<file path="src/rtl/alu_sequencer.sv">
// alu_sequencer: initiator-side controller for the 8-bit combinational ALU.
// Latency: command accepted at edge N, accumulator updated at edge N+1, response valid from N+1.
// Backpressure: one command in flight; cmd_ready low until rsp handshake, RESP holds while rsp_ready low.
//
// Ports:
//   clk, reset                  - clock and synchronous active-high reset
//   cmd_valid/ready/op/operand  - command channel (opcode uses ALU inst encoding)
//   alu_inst/alu_a/alu_b        - registered ALU inputs
//   alu_ans                     - ALU result, bit 8 = carry/borrow
//   rsp_valid/ready/data/carry/err - response channel
//   rsp_zero                    - only when macro ALU_SEQ_ZFLAG_EN is defined: acc == 0
module alu_sequencer #(
  parameter logic [7:0] RESET_ACC     = 8'h00,
  parameter bit         TRAP_RESERVED = 1'b1
) (
  input  logic       clk,
  input  logic       reset,
  input  logic       cmd_valid,
  output logic       cmd_ready,
  input  logic [3:0] cmd_op,
  input  logic [7:0] cmd_operand,
  output logic [3:0] alu_inst,
  output logic [7:0] alu_a,
  output logic [7:0] alu_b,
  input  logic [8:0] alu_ans,
  output logic       rsp_valid,
  input  logic       rsp_ready,
  output logic [7:0] rsp_data,
  output logic       rsp_carry,
  output logic       rsp_err
`ifdef ALU_SEQ_ZFLAG_EN
  ,
  output logic       rsp_zero
`endif
);

  localparam logic [3:0] OP_NOP = 4'd8;

  typedef enum logic [1:0] {
    IDLE = 2'd0,
    EXEC = 2'd1,
    RESP = 2'd2
  } state_t;

  state_t     state_q, state_d;
  logic [7:0] acc_q, acc_d;
  logic       carry_q, carry_d;
  logic       err_q, err_d;
  logic       accept;

  // FSM next state and handshake outputs
  always_comb begin
    state_d   = state_q;
    cmd_ready = 1'b0;
    rsp_valid = 1'b0;
    case (state_q)
      IDLE: begin
        cmd_ready = 1'b1;
        if (cmd_valid) state_d = EXEC;
      end
      EXEC: state_d = RESP;
      RESP: begin
        rsp_valid = 1'b1;
        if (rsp_ready) state_d = IDLE;
      end
      default: state_d = IDLE;
    endcase
  end

  assign accept = cmd_valid && cmd_ready;

  // Accumulator update, evaluated while the registered ALU inputs are stable in EXEC.
  // Clear, bit-clear and bit-set are done locally; NOP and reserved never sample alu_ans.
  always_comb begin
    acc_d   = acc_q;
    carry_d = carry_q;
    err_d   = 1'b0;
    case (alu_inst)
      4'd2, 4'd3, 4'd5, 4'd6: begin
        acc_d   = alu_ans[7:0];
        carry_d = alu_ans[8];
      end
      4'd0, 4'd1, 4'd4, 4'd7, 4'd10, 4'd11, 4'd12: acc_d = alu_ans[7:0];
      4'd9: begin
        acc_d   = 8'h00;
        carry_d = 1'b0;
      end
      4'd13: acc_d[alu_b[2:0]] = 1'b0;
      4'd14: acc_d[alu_b[2:0]] = 1'b1;
      4'd15: err_d = TRAP_RESERVED;
      default: ;
    endcase
  end

  always_ff @(posedge clk) begin
    if (reset) begin
      state_q  <= IDLE;
      acc_q    <= RESET_ACC;
      carry_q  <= 1'b0;
      err_q    <= 1'b0;
      alu_inst <= OP_NOP;
      alu_a    <= RESET_ACC;
      alu_b    <= 8'h00;
    end else begin
      state_q <= state_d;
      if (state_q == EXEC) begin
        acc_q   <= acc_d;
        carry_q <= carry_d;
        err_q   <= err_d;
      end
      if (accept) begin
        alu_inst <= cmd_op;
        alu_b    <= cmd_operand;
        err_q    <= 1'b0;
      end
      if (state_q == RESP && rsp_ready) alu_inst <= OP_NOP;
      // Frozen during EXEC so the ALU sees the pre-update accumulator.
      if (state_q != EXEC) alu_a <= acc_q;
    end
  end

  assign rsp_data  = acc_q;
  assign rsp_carry = carry_q;
  assign rsp_err   = err_q;

`ifdef ALU_SEQ_ZFLAG_EN
  logic zero_q;
  always_ff @(posedge clk) begin
    if (reset) begin
      zero_q <= (RESET_ACC == 8'h00);
    end else if (state_q == EXEC) begin
      zero_q <= (acc_d == 8'h00);
    end
  end
  assign rsp_zero = zero_q;
`endif

endmodule

</file>
<file path="config.mk">
export PLATFORM = asap7
export DESIGN_NAME = alu_sequencer
export DESIGN_NICKNAME = d
export VERILOG_FILES = /design/src/rtl/alu_sequencer.sv
export SDC_FILE = /design/constraint.sdc
export NUM_CORES = 1
export LEC_CHECK = 0
export ABC_AREA = 1
export BUFFER_PORTS_ARGS = -buffer_cell BUFx3_ASAP7_75t_R
export CAP_MARGIN = 5
export CORE_MARGIN = 1.2
export CORE_UTILIZATION = 44
export CORNER = BC
export CTS_CLUSTER_DIAMETER = 20
export CTS_CLUSTER_SIZE = 25
export DETAILED_ROUTE_END_ITERATION = 16
export GPL_TIMING_DRIVEN = 0
export PLACE_DENSITY = 0.69
export SLEW_MARGIN = 20
export SYNTH_ARGS = -nofsm -noshare
export SYNTH_HDL_FRONTEND = slang
export SYNTH_SLANG_ARGS = --single-unit
</file>
<file path="constraint.sdc">
# times in ps, capacitances in fF
create_clock -name clk -period 210 [get_ports clk]
set_input_delay 21 -clock clk [delete_from_list [all_inputs] [get_ports clk]]
set_output_delay 21 -clock clk [all_outputs]
set_load 0.5 [all_outputs]
</file>
### Word-level counts from Yosys, hierarchy flattened

Cells that the tools add are included.

* output and inout port bits: 32
* bits in registers: 32
* word-level logic and storage cells: 55
* input bits: 25

* bitwise logic cells: 3
* $lt $le $gt $ge: 2
* reductions and logical operators: 14
* mux-type cells: 10
* equal/unequal tests: 19

Operators by type and width (number)
* $pmux 8 s4: 1
* $eq 4x4->1 const B: 7
* $eq 4x3->1 const B: 4
* $reduce_or 11->1: 1
* $and 8x8->8: 1
* $eq 4x2->1 const B: 2
* $not 8->8: 1
* $or 8x8->8: 1
* $pmux 2 s3: 1
* $reduce_and 2->1: 3
* $eq 4x1->1 const B: 1
* $logic_not 4->1: 1
* $lt 3x4->1 const B: 1
* $mux 1: 4
* $mux 2: 2
* $ne 2x2->1 const B: 2
* $reduce_bool 4->1: 1
* $reduce_or 2->1: 2
* $reduce_or 4->1: 1
* $demux 1 s3: 1
* $ge 3x1->1 const B: 1
* $logic_and 1x1->1: 3
* $eq 2x1->1 const B: 1
* $eq 2x2->1 const B: 1
* 4 further kinds: 4

### Longest topological paths before layout

Gate-level depths: netlist of run 1.

* depth in word-level cells: 7
* mapped depth: 10

### Least setup slack after synthesis of run 1

OpenSTA, ideal clock, no wires.

* path type: flip-flop to flip-flop
* from: register alu_inst[3]
* to: register acc_q[2], in the netlist rsp_data[2]
* required time: 194.7 ps
* arrival time: 181.1 ps
* cell stages (with the launch flop): 8
* clock period less this slack: 196.5 ps
* path slack: 13.5 ps
* path through: DFFHQNx1 > NOR2x2 > NAND2x2 > AND2x2 > NOR2x1 > AOI21x1 > AOI21x1 > NOR2x1

* cells in the longest elaborated chain, start to end: 4
* elaborated cells between the ends (all ways): 18
* those cells by class: eq/ne: 13; mux: 1; reduce/logical: 4

RTL lines
* from (decl): RTL line 22 `output logic [3:0] alu_inst,`
* from (signal assigned): RTL line 112 `alu_inst <= cmd_op;`
* $eq 4x2->1 (tied with other cells): RTL line 78 `case (alu_inst)`
* $reduce_or 11->1 (no source line)
* $reduce_bool 4->1 (no source line)
* $reduce_and 2->1 (no source line)
* to (signal assigned): RTL line 98 `acc_q <= RESET_ACC;`
* to (signal assigned): RTL line 107 `acc_q <= acc_d;`
* to (decl): RTL line 46 `logic [7:0] acc_q, acc_d;`

Several ways; a longest one is shown, not always the timed one.
A chain may end at the register's enable or synchronous reset.

### Worst setup path after layout of run 1

* from: register alu_inst[3]
* to: register acc_q[6], in the netlist rsp_data[6]

Same word-level chain as after synthesis.

==> results of run 1 <==
==> cell families (layout without fill, tap and decap cells) <==
kind of cell | after synthesis | count (layout) | share of synthesized area
buf+inv | 57 | 138 | 0.109
compound gates | 64 | 64 | 0.255
simple gates | 88 | 88 | 0.303
flops | 32 | 32 | 0.328
xor+xnor | 1 | 1 | 0.00564
==> timing repair <==
action / CTS / global route
setup endpoints to repair: 4 / 8
hold buffers: 10 / 6
resized for setup: 1 / 2
setup buffers: 0 / 1
pin swaps: 0 / 1
hold endpoints to repair: 10 / 6
==> sequential cells by signal (all words and copies together), names as in the netlist <==
name	flops
alu_inst	4
rsp_err	1
alu_b	8
rsp_carry	1
state_q	2
rsp_data	8
alu_a	8
==> power by group through the flow <==
stage / Combinational [uW] / Sequential [uW] / Clock, uW
final: 223 / 263 / 259
after global placement: 214 / 272 / 0
after global routing: 235 / 264 / 268
after detailed placement: 215 / 272 / 0
after floorplan: 162 / 271 / 0
after CTS: 219 / 263 / 260
==> final cells by class <==
cell class,count,area share
plain buffers,8,0.0208
clock buffers,7,0.0327
clock inverters,1,0.00270
inverters,49,0.0608
multi-input cells,153,0.427
flip-flops and latches,32,0.247
well taps,58,0.0447
repair buffers,73,0.164
==> worst max path at each step <==
| stage | from | depth (start not counted) | slack (ps) | to |
|---|---|---|---|---|
| CTS | alu_inst[2]$_SDFFE_PP0P_ | 7 | 2 | rsp_data[6]$_SDFFE_PP0P_ |
| global placement | alu_inst[3]$_SDFFE_PP1P_ | 7 | -0.09 | rsp_data[4]$_SDFFE_PP0P_ |
| finish | alu_inst[3]$_SDFFE_PP1P_ | 7 | 9 | rsp_data[6]$_SDFFE_PP0P_ |
| detailed placement | alu_inst[3]$_SDFFE_PP1P_ | 7 | -0.9 | rsp_data[4]$_SDFFE_PP0P_ |
| floorplan | alu_inst[3]$_SDFFE_PP1P_ | 7 | 14 | rsp_data[2]$_SDFFE_PP0P_ |
| global route | alu_inst[3]$_SDFFE_PP1P_ | 7 | 2 | rsp_data[1]$_SDFFE_PP0P_ |
==> layer usage <==
metal | share of wire | wire length, um | global-route usage
M7 | 0 | 0 | 0
M6 | 0 | 0 | 0
M3 | 0.46 | 242 | 0.117
M5 | 0.051 | 27 | 0.0273
M2 | 0.40 | 212 | 0.126
M4 | 0.092 | 49 | 0.0340
==> worst reg2reg max path, stage by stage, from the launching register on <==
cell,delay [ps]
DFFHQNx2_ASAP7_75t_R,60
NOR2x2_ASAP7_75t_R,21
NAND2x2_ASAP7_75t_R,14
AND2x2_ASAP7_75t_R,21
NOR2x1_ASAP7_75t_R,10
AOI21x1_ASAP7_75t_R,36
AOI21x1_ASAP7_75t_R,19
NOR2x1_ASAP7_75t_R,10
==> cell usage after synthesis, types with 2 or more instances <==
| library cell | n |
|---|---|
| AND2x2_ASAP7_75t_R | 2 |
| AND3x1_ASAP7_75t_R | 2 |
| AO21x1_ASAP7_75t_R | 3 |
| AO22x1_ASAP7_75t_R | 8 |
| AOI21x1_ASAP7_75t_R | 16 |
| BUFx2_ASAP7_75t_R | 6 |
| DFFHQNx1_ASAP7_75t_R | 32 |
| INVx1_ASAP7_75t_R | 45 |
| INVx2_ASAP7_75t_R | 2 |
| NAND2x1_ASAP7_75t_R | 31 |
| NAND2x2_ASAP7_75t_R | 6 |
| NAND3x1_ASAP7_75t_R | 2 |
| NOR2x1_ASAP7_75t_R | 35 |
| NOR2x2_ASAP7_75t_R | 4 |
| OA211x2_ASAP7_75t_R | 4 |
| OA21x2_ASAP7_75t_R | 17 |
| OAI21x1_ASAP7_75t_R | 16 |
| OR2x2_ASAP7_75t_R | 5 |
==> stage by stage <==
step	util	hold WS [ps]
4_1_cts	0.593	1.14
5_1_grt	0.605	0.508
6_report	0.605	1.82
3_5_place_dp	0.560	34.5
2_1_floorplan	-	23.6
3_3_place_gp	0.560	34.4
==> run summary, run 1 <==
Net Count, Synth: 267
average vias per placed instance: 5.40
quantity of I/O buffers inserted on ports: 56
total wire length after detailed routing: 531 um
number of global-route vias before repair: 2073
DRC marker count from the first detailed-route iteration: 17
net switching share of the total power: 0.310
number of detailed-routing iterations run before antenna repair: 3
Pins Over Slew Limit: 0
transition time of the tightest slew-check pin: 74.7 ps
commonest cells after routing, fill and taps aside: 57 x BUFx3_ASAP7_75t_R, 45 x INVx1_ASAP7_75t_R, 35 x NOR2x1_ASAP7_75t_R
number of diodes: 0
number of maximum-capacitance constraint violations: 0
clock root buffer: BUFx2_ASAP7_75t_R
FF/Latch Area: 9.36 um^2
Post-Synthesis Mean Instance Area: 0.118 um^2
final layout net count: 347
type of the worst setup path: register to register
residual overflow from global routing: 0
Post-DP HPWL: 426 um
outcome: complete, no violations
Yosys cell types: 24
dominant register cell in the synthesized netlist: DFFHQNx1_ASAP7_75t_R
first-pass GRT wire length: 861 um
Clock Pin Slew Worst Setup and Hold Paths: 29 ps
largest net degree at the start of global routing: 13
Pleak: 0.0252 uW
Finish-stage setup viols: 0
area of the multi-input gates: 16.2 um^2
clock share of power: 0.348
Placed Instance Area: 35.1 um^2
ratio of cells with drive above 1 in the final layout: 0.421
area of the mapped netlist: 28.5 um^2
RR Endpoint: rsp_data[6]$_SDFFE_PP0P_
highest clock rate: 4970 MHz
required time of the critical path: 241 ps
DIE AREA: 109 um^2
post-DR wirelength/cell: 1.39 um
Residual DRC: 0
Hold Vio Cnt, Final: 0
Critical Path, Cell by Cell: NOR2x2, NAND2x2, AND2x2, NOR2x1, AOI21x1, AOI21x1, NOR2x1
clock latency of the later-clocked register in the worst-skew pair: 41 ps
arrival time worst endpoint: 232 ps
Cell Count, Final, Fillers Out: 381
number of buffers and inverters on the critical path: 0
number of cells produced by synthesis: 242
Die Wd: 10.4 um
worst min-delay path class: input port to register
# placed instances: 356
Setup TNS: 0 ps
part of the cycle the worst path needs: 0.958
fin worst setup slack: 8.79 ps
maximum number of buffers from clock root to sink: 2
layout overhead on the synthesized area: 33.0%
depth of the worst register-to-register path: 7
TritonCTS clock tree: done
power spent charging and discharging nets: 231 uW
cell types occupying the most area after synthesis: DFFHQNx1_ASAP7_75t_R 33%, NOR2x1_ASAP7_75t_R 11%, NAND2x1_ASAP7_75t_R 9.5%
part of the Yosys area used for sequential elements: 0.328
Total Power: 745 uW
count of synthesis-stage warnings from yosys: 1
Global Route Usage Sum: 0.0618
proportion of power drawn by flip-flops and latches: 0.353
# clock sinks: 32
Crit. End Element: register
Critical Path Max Stage Delay: 60 ps
Boundary Pins: 57
slowest CP cell: DFFHQNx2_ASAP7_75t_R
setup repair after global routing missed its margin: no
combinational cell fraction of total power: 0.299
TritonCTS Buffers: 5
remaining number of nets flagged by the antenna check after routing: 0
highest net fanout along the worst path: 8
time the worst path needs with I/O delays and setup: 201 ps
FF-to-FF Start: alu_inst[3]$_SDFFE_PP1P_
post-synth top area cell: DFFHQNx1_ASAP7_75t_R
routability-driven placement congestion ratio: 0.530
register-to-register path setup slack: 9 ps
Layout Skew: 4.42 ps
cell internal power dissipation: 514 uW
Rows: 29
FFs w/ async S/R, synth: 0
Hold Path Origin: cmd_operand[5]
top cell family by delay on the critical path: simple AND/OR/NAND/NOR gates
number of fill cells in the layout: 363
Slew headroom: 0.767
H-Tree Level Count: 2
top-area cell type share of the netlist area: 0.328
fin area: 37.9 um^2
DIE HEIGHT: 10.4 um
number of instances on the worst hold path: 3
Pwr Density: 19700 nW/um^2
vias post-DR: 2059
Setup WS pre-CTS: -0.851 ps
endpoint with the worst hold slack: alu_b[5]$_SDFFE_PP0P_
standard cell core area: 62.6 um^2
worst-case vdd ir drop: 5.35 mV
number of register bits inferred by synthesis: 32
leading cell type in the layout, fill and taps excluded: BUFx3_ASAP7_75t_R
initial core utilization: 0.455
Worst Setup Start Kind: register
Power figures use the tool's default switching activity.
==> inputs of run 2 (changes only) <==
--- a/config.mk
+++ b/config.mk
@@ -16,6 +16,7 @@
 export DETAILED_ROUTE_END_ITERATION = 16
 export GPL_TIMING_DRIVEN = 0
 export PLACE_DENSITY = 0.69
+export SETUP_SLACK_MARGIN = 10.0
 export SLEW_MARGIN = 20
 export SYNTH_ARGS = -nofsm -noshare
 export SYNTH_HDL_FRONTEND = slang
==> run 2 against run 1 <==
Sequential share of layout area is 0.34 points lower. Die area stayed put. Worst setup slack better by 11 ps. Clock-buffer cell count stayed put. Sequential power hardly changed. Via count is 1.4% higher. Non-clock buffer count is 6 higher. Worst hold slack worse by 0.084 ps. Critical endpoint is now rsp_data[2]$_SDFFE_PP0P_.
==> run summary, run 2 (synthesis results as in run 1) <==
Final Core Density: 0.613
Post-DP HPWL: 426 um
time the worst path needs with I/O delays and setup: 191 ps
worst-case vdd ir drop: 5.60 mV
Die Wd: 10.4 um
worst min-delay path class: input port to register
Slew headroom: 0.809
Pleak: 0.0258 uW
DIE AREA: 109 um^2
setup repair after global routing missed its margin: no
maximum number of buffers from clock root to sink: 2
highest net fanout along the worst path: 8
number of detailed-routing iterations run before antenna repair: 3
clock latency of the later-clocked register in the worst-skew pair: 41 ps
residual overflow from global routing: 0
Residual DRC: 0
part of the cycle the worst path needs: 0.908
Setup WS pre-CTS: -0.851 ps
Rows: 29
number of global-route vias before repair: 2088
transition time of the tightest slew-check pin: 61.1 ps
type of the worst setup path: register to register
standard cell core area: 62.6 um^2
outcome: complete, no violations
quantity of I/O buffers inserted on ports: 56
Global Route Usage Sum: 0.0622
FF/Latch Area: 9.36 um^2
Clock Pin Slew Worst Setup and Hold Paths: 29 ps
fin worst setup slack: 19.4 ps
number of diodes: 0
Finish-stage setup viols: 0
leading cell type in the layout, fill and taps excluded: BUFx3_ASAP7_75t_R
DRC marker count from the first detailed-route iteration: 22
required time of the critical path: 240 ps
post-DR wirelength/cell: 1.39 um
Hold Slack: 1.73 ps
Pins Over Slew Limit: 0
Crit. End Element: register
DIE HEIGHT: 10.4 um
TritonCTS clock tree: done
final layout net count: 353
Layout Skew: 4.34 ps
ratio of cells with drive above 1 in the final layout: 0.432
commonest cells after routing, fill and taps aside: 63 x BUFx3_ASAP7_75t_R, 45 x INVx1_ASAP7_75t_R, 35 x NOR2x1_ASAP7_75t_R
# clock sinks: 32
area of the multi-input gates: 16.2 um^2
vias post-DR: 2088
Worst Setup Start Kind: register
TritonCTS Buffers: 5
highest clock rate: 5250 MHz
number of fill cells in the layout: 365
number of maximum-capacitance constraint violations: 0
clock root buffer: BUFx2_ASAP7_75t_R
total wire length after detailed routing: 537 um
Hold Vio Cnt, Final: 0
layout overhead on the synthesized area: 34.9%
first-pass GRT wire length: 869 um
largest net degree at the start of global routing: 13
Pwr Density: 19500 nW/um^2
average vias per placed instance: 5.40
H-Tree Level Count: 2
routability-driven placement congestion ratio: 0.530
remaining number of nets flagged by the antenna check after routing: 0
initial core utilization: 0.455
arrival time worst endpoint: 221 ps
Boundary Pins: 57
-- run 2: cell count changes in the layout (fill, tap and decap cells not counted), sizes merged --
cell / before / now
BUF: 88 / 94
-- run 2: final timing paths --
check / endpoint / slack, ps / cells after the start / from
min reg2reg: alu_b[7]$_SDFFE_PP0P_ / 47 / 2 / alu_b[7]$_SDFFE_PP0P_
min: alu_b[5]$_SDFFE_PP0P_ / 2 / 3 / cmd_operand[5]
max reg2reg: rsp_data[2]$_SDFFE_PP0P_ / 19 / 8 / alu_inst[2]$_SDFFE_PP0P_
max: rsp_data[2]$_SDFFE_PP0P_ / 19 / 8 / alu_inst[2]$_SDFFE_PP0P_
-- run 2: per-layer routing --
layer,GRT usage,vias to the layer above,part of all wire,routed length [um]
M1,-,921,-,-
M2,0.128,1051,0.40,216
M3,0.117,87,0.45,242
M4,0.0340,29,0.093,50
M5,0.0273,0,0.050,27
M6,0,0,0,0
M7,0,-,0,0
-- run 2: worst max-delay path, stage by stage (launching register included) --
cell and delay [ps]:
DFFHQNx2_ASAP7_75t_R 56, NOR2x2_ASAP7_75t_R 20, NAND2x2_ASAP7_75t_R 14, NAND2x2_ASAP7_75t_R 19, NAND2x2_ASAP7_75t_R 18, NOR2x2_ASAP7_75t_R 21
NAND2x1_ASAP7_75t_R 15, AOI21x1_ASAP7_75t_R 9, NOR2x1_ASAP7_75t_R 9
-- run 2: power by group --
group | switching, uW | internal, uW
Clock | 95.7 | 163
Combinational | 126 | 103
Sequential | 9.81 | 252
Total | 231 | 518
-- run 2: metrics by stage --
stage                     TNS (ps)  total power, uW  area [um^2]  std cells
after floorplan                  0              433         28.5        242
after global placement     -0.0899              486         35.1        356
after detailed placement     -1.96              487         35.1        356
after CTS                        0              748         37.7        378
after global routing             0              773         38.4        387
final                            0              750         38.4        387
-- run 2: area by class of cell --
type                    count  share of cell area
plain buffers               8              0.0205
inverters                  49              0.0600
multi-input cells         153               0.421
well taps                  58              0.0441
clock inverters             1             0.00266
repair buffers             79               0.175
flip-flops and latches     32               0.244
clock buffers               7              0.0323
-- run 2: timing repair --
action                                  CTS  global route
pin swaps                                 2             0
endpoints found under the setup margin    8             8
hold endpoints to repair                 10             6
hold buffers                             10             6
setup buffers                             4             3
gates resized for setup                   3             0
==> inputs of run 3 (changes only) <==
--- a/config.mk
+++ b/config.mk
@@ -5,7 +5,6 @@
 export SDC_FILE = /design/constraint.sdc
 export NUM_CORES = 1
 export LEC_CHECK = 0
-export ABC_AREA = 1
 export BUFFER_PORTS_ARGS = -buffer_cell BUFx3_ASAP7_75t_R
 export CAP_MARGIN = 5
 export CORE_MARGIN = 1.2
@@ -15,7 +14,7 @@
 export CTS_CLUSTER_SIZE = 25
 export DETAILED_ROUTE_END_ITERATION = 16
 export GPL_TIMING_DRIVEN = 0
-export PLACE_DENSITY = 0.69
+export PLACE_DENSITY = 0.71
 export SETUP_SLACK_MARGIN = 10.0
 export SLEW_MARGIN = 20
 export SYNTH_ARGS = -nofsm -noshare
==> run 3 against run 2 <==
Critical endpoint is now cmd_ready. Worst setup slack better by 6.0 ps. Largest power group unchanged. Final area shrank 17%. Area after synthesis fell by 17%. Worst hold slack better by 0.34 ps.
==> run summary, run 3 <==
outcome: complete, no violations
Post-Synthesis Mean Instance Area: 0.125 um^2
first-pass GRT wire length: 861 um
arrival time worst endpoint: 164 ps
depth of the worst register-to-register path: 7
TritonCTS clock tree: done
highest net fanout along the worst path: 10
area of the mapped netlist: 23.6 um^2
part of the Yosys area used for sequential elements: 0.396
setup repair after global routing missed its margin: no
remaining number of nets flagged by the antenna check after routing: 0
average vias per placed instance: 6.10
most common cell type on the critical path: BUFx2_ASAP7_75t_R
Hold Path Origin: cmd_op[3]
leading cell type in the layout, fill and taps excluded: BUFx3_ASAP7_75t_R
top cells by count, synth: 32 x DFFHQNx1_ASAP7_75t_R, 31 x INVx1_ASAP7_75t_R, 21 x OA211x2_ASAP7_75t_R, 18 x AO21x1_ASAP7_75t_R, 16 x OA21x2_ASAP7_75t_R
Setup TNS: 0 ps
vias post-DR: 1947
number of cells produced by synthesis: 188
Die Wd: 9.72 um
net switching share of the total power: 0.265
largest net degree at the start of global routing: 11
ratio of cells with drive above 1 in the final layout: 0.517
top cell family by delay on the critical path: buffers and inverters
# clock sinks: 32
Hold-fix buffers, CTS: 15
Post-DP HPWL: 399 um
worst min-delay path class: input port to register
Slew headroom: 0.857
number of maximum-capacitance constraint violations: 0
maximum number of buffers from clock root to sink: 2
Finish-stage setup viols: 0
Crit. End Element: output port
Global Route Usage Sum: 0.0703
register-to-register path setup slack: 35 ps
power spent charging and discharging nets: 165 uW
part of the cycle the worst path needs: 0.879
transition time of the tightest slew-check pin: 45.8 ps
DIE AREA: 94.5 um^2
area of the multi-input gates: 11.4 um^2
combinational cell fraction of total power: 0.270
FF-to-FF Start: alu_inst[1]$_SDFFE_PP0P_
DIE HEIGHT: 9.72 um
clock root buffer: BUFx2_ASAP7_75t_R
routability-driven placement congestion ratio: 0.509
FFs w/ async S/R, synth: 0
type of the worst setup path: register to output port
residual overflow from global routing: 0
H-Tree Level Count: 2
cell types occupying the most area after synthesis: DFFHQNx1_ASAP7_75t_R 40%, OA211x2_ASAP7_75t_R 10%, OA21x2_ASAP7_75t_R 6.9%
number of register bits inferred by synthesis: 32
dominant register cell in the synthesized netlist: DFFHQNx1_ASAP7_75t_R
clock share of power: 0.306
Residual DRC: 0
final layout net count: 291
proportion of power drawn by flip-flops and latches: 0.423
Pins Over Slew Limit: 0
number of global-route vias before repair: 1835
count of synthesis-stage warnings from yosys: 1
Boundary Pins: 57
post-DR wirelength/cell: 1.68 um
Rows: 26
Net Count, Synth: 213
top-area cell type share of the netlist area: 0.396
Worst Setup Start Kind: register
slowest CP cell: DFFHQNx1_ASAP7_75t_R
commonest cells after routing, fill and taps aside: 56 x BUFx3_ASAP7_75t_R, 32 x DFFHQNx1_ASAP7_75t_R, 31 x INVx1_ASAP7_75t_R
quantity of I/O buffers inserted on ports: 56
Final Core Density: 0.631
highest clock rate: 5420 MHz
number of instances on the worst hold path: 4
number of detailed-routing iterations run before antenna repair: 3
time the worst path needs with I/O delays and setup: 185 ps
post-synth top area cell: DFFHQNx1_ASAP7_75t_R
Pwr Density: 19500 nW/um^2
standard cell core area: 50.8 um^2
initial core utilization: 0.464
RR Endpoint: rsp_data[6]$_SDFFE_PP0P_
total wire length after detailed routing: 536 um
Yosys cell types: 26
Hold Vio Cnt, Final: 0
Critical Path, Cell by Cell: BUFx2, AND2x2, BUFx2, BUFx3
Pleak: 0.0211 uW
CTS resizes: 0
worst-case vdd ir drop: 4.94 mV
number of diodes: 0
required time of the critical path: 189 ps
Layout Skew: 3.25 ps
number of buffers and inverters on the critical path: 3
number of buffers inserted to repair setup after CTS: 0
number of fill cells in the layout: 288
endpoint with the worst hold slack: alu_inst[3]$_SDFFE_PP1P_
cell internal power dissipation: 459 uW
layout overhead on the synthesized area: 35.9%
clock latency of the later-clocked register in the worst-skew pair: 38 ps
most used standard cell by instance count after synthesis: DFFHQNx1_ASAP7_75t_R
Clock Pin Slew Worst Setup and Hold Paths: 23 ps
DRC marker count from the first detailed-route iteration: 48
Critical Path Max Stage Delay: 38 ps
TritonCTS Buffers: 5
FF/Latch Area: 9.33 um^2
==> run 3: cell types whose count changed after synthesis, sizes merged, moves of 10 or more <==
cell	change
AND3	+10
AO21	+15
AOI21	-13
INV	-15
NAND2	-33
NOR2	-30
OA211	+17
OAI21	-15
==> run 3: worst max-delay path by stage <==
stage | from | endpoint | slack, ps | cells past startpoint
after global routing | state_q[1]$_SDFFE_PP0P_ | cmd_ready | 19 | 4
after global placement | alu_inst[2]$_SDFFE_PP0P_ | rsp_data[6]$_SDFFE_PP0P_ | 35 | 7
final | state_q[1]$_SDFFE_PP0P_ | cmd_ready | 25 | 4
after floorplan | alu_inst[2]$_SDFFE_PP0P_ | rsp_data[6]$_SDFFE_PP0P_ | 45 | 7
after CTS | state_q[1]$_SDFFE_PP0P_ | cmd_ready | 25 | 4
after detailed placement | alu_inst[1]$_SDFFE_PP0P_ | rsp_data[6]$_SDFFE_PP0P_ | 35 | 7
==> run 3: power groups by stage <==
stage | Combinational, uW | Clock [uW] | Sequential [uW]
3_3_place_gp | 162 | 0 | 273
6_report | 169 | 191 | 264
4_1_cts | 169 | 194 | 264
2_1_floorplan | 111 | 0 | 272
3_5_place_dp | 162 | 0 | 273
5_1_grt | 176 | 200 | 265
==> run 3: cell families after synthesis <==
group / share of synthesized area
compound gates: 0.314
xor+xnor: 0.00680
buf+inv: 0.121
flops: 0.396
simple gates: 0.162
==> run 3: routing by layer <==
metal / routed length [um] / global-route usage
M2: 219 / 0.153
M3: 237 / 0.121
M4: 54 / 0.0411
M5: 25 / 0.0304
M6: 0 / 0
M7: 0 / 0
==> run 3: final cells by class <==
class / instances / area share
sequential: 32 / 0.291
multi-input combinational: 110 / 0.355
buffer: 12 / 0.0410
tap: 52 / 0.0473
clock buffer: 8 / 0.0296
timing repair buffer: 71 / 0.187
inverter: 34 / 0.0482
==> run 3: tightest hold or removal path: stages <==
cell and delay, ps:
BUFx3_ASAP7_75t_R 10, NOR2x1_ASAP7_75t_R 6, AO21x1_ASAP7_75t_R 10, NAND2x1_ASAP7_75t_R 5
==> run 3: through the flow <==
stage	worst slack, ps	cells	hold WS (ps)	cell area, um^2	total power [uW]
floorplan	44.6	188	15.7	23.6	384
global placement	34.8	296	30.9	30.0	435
detailed placement	34.6	296	31.0	30.0	436
CTS	24.9	319	0.675	32.0	627
global route	18.9	319	0.885	32.0	641
finish	25.4	319	2.08	32.0	624
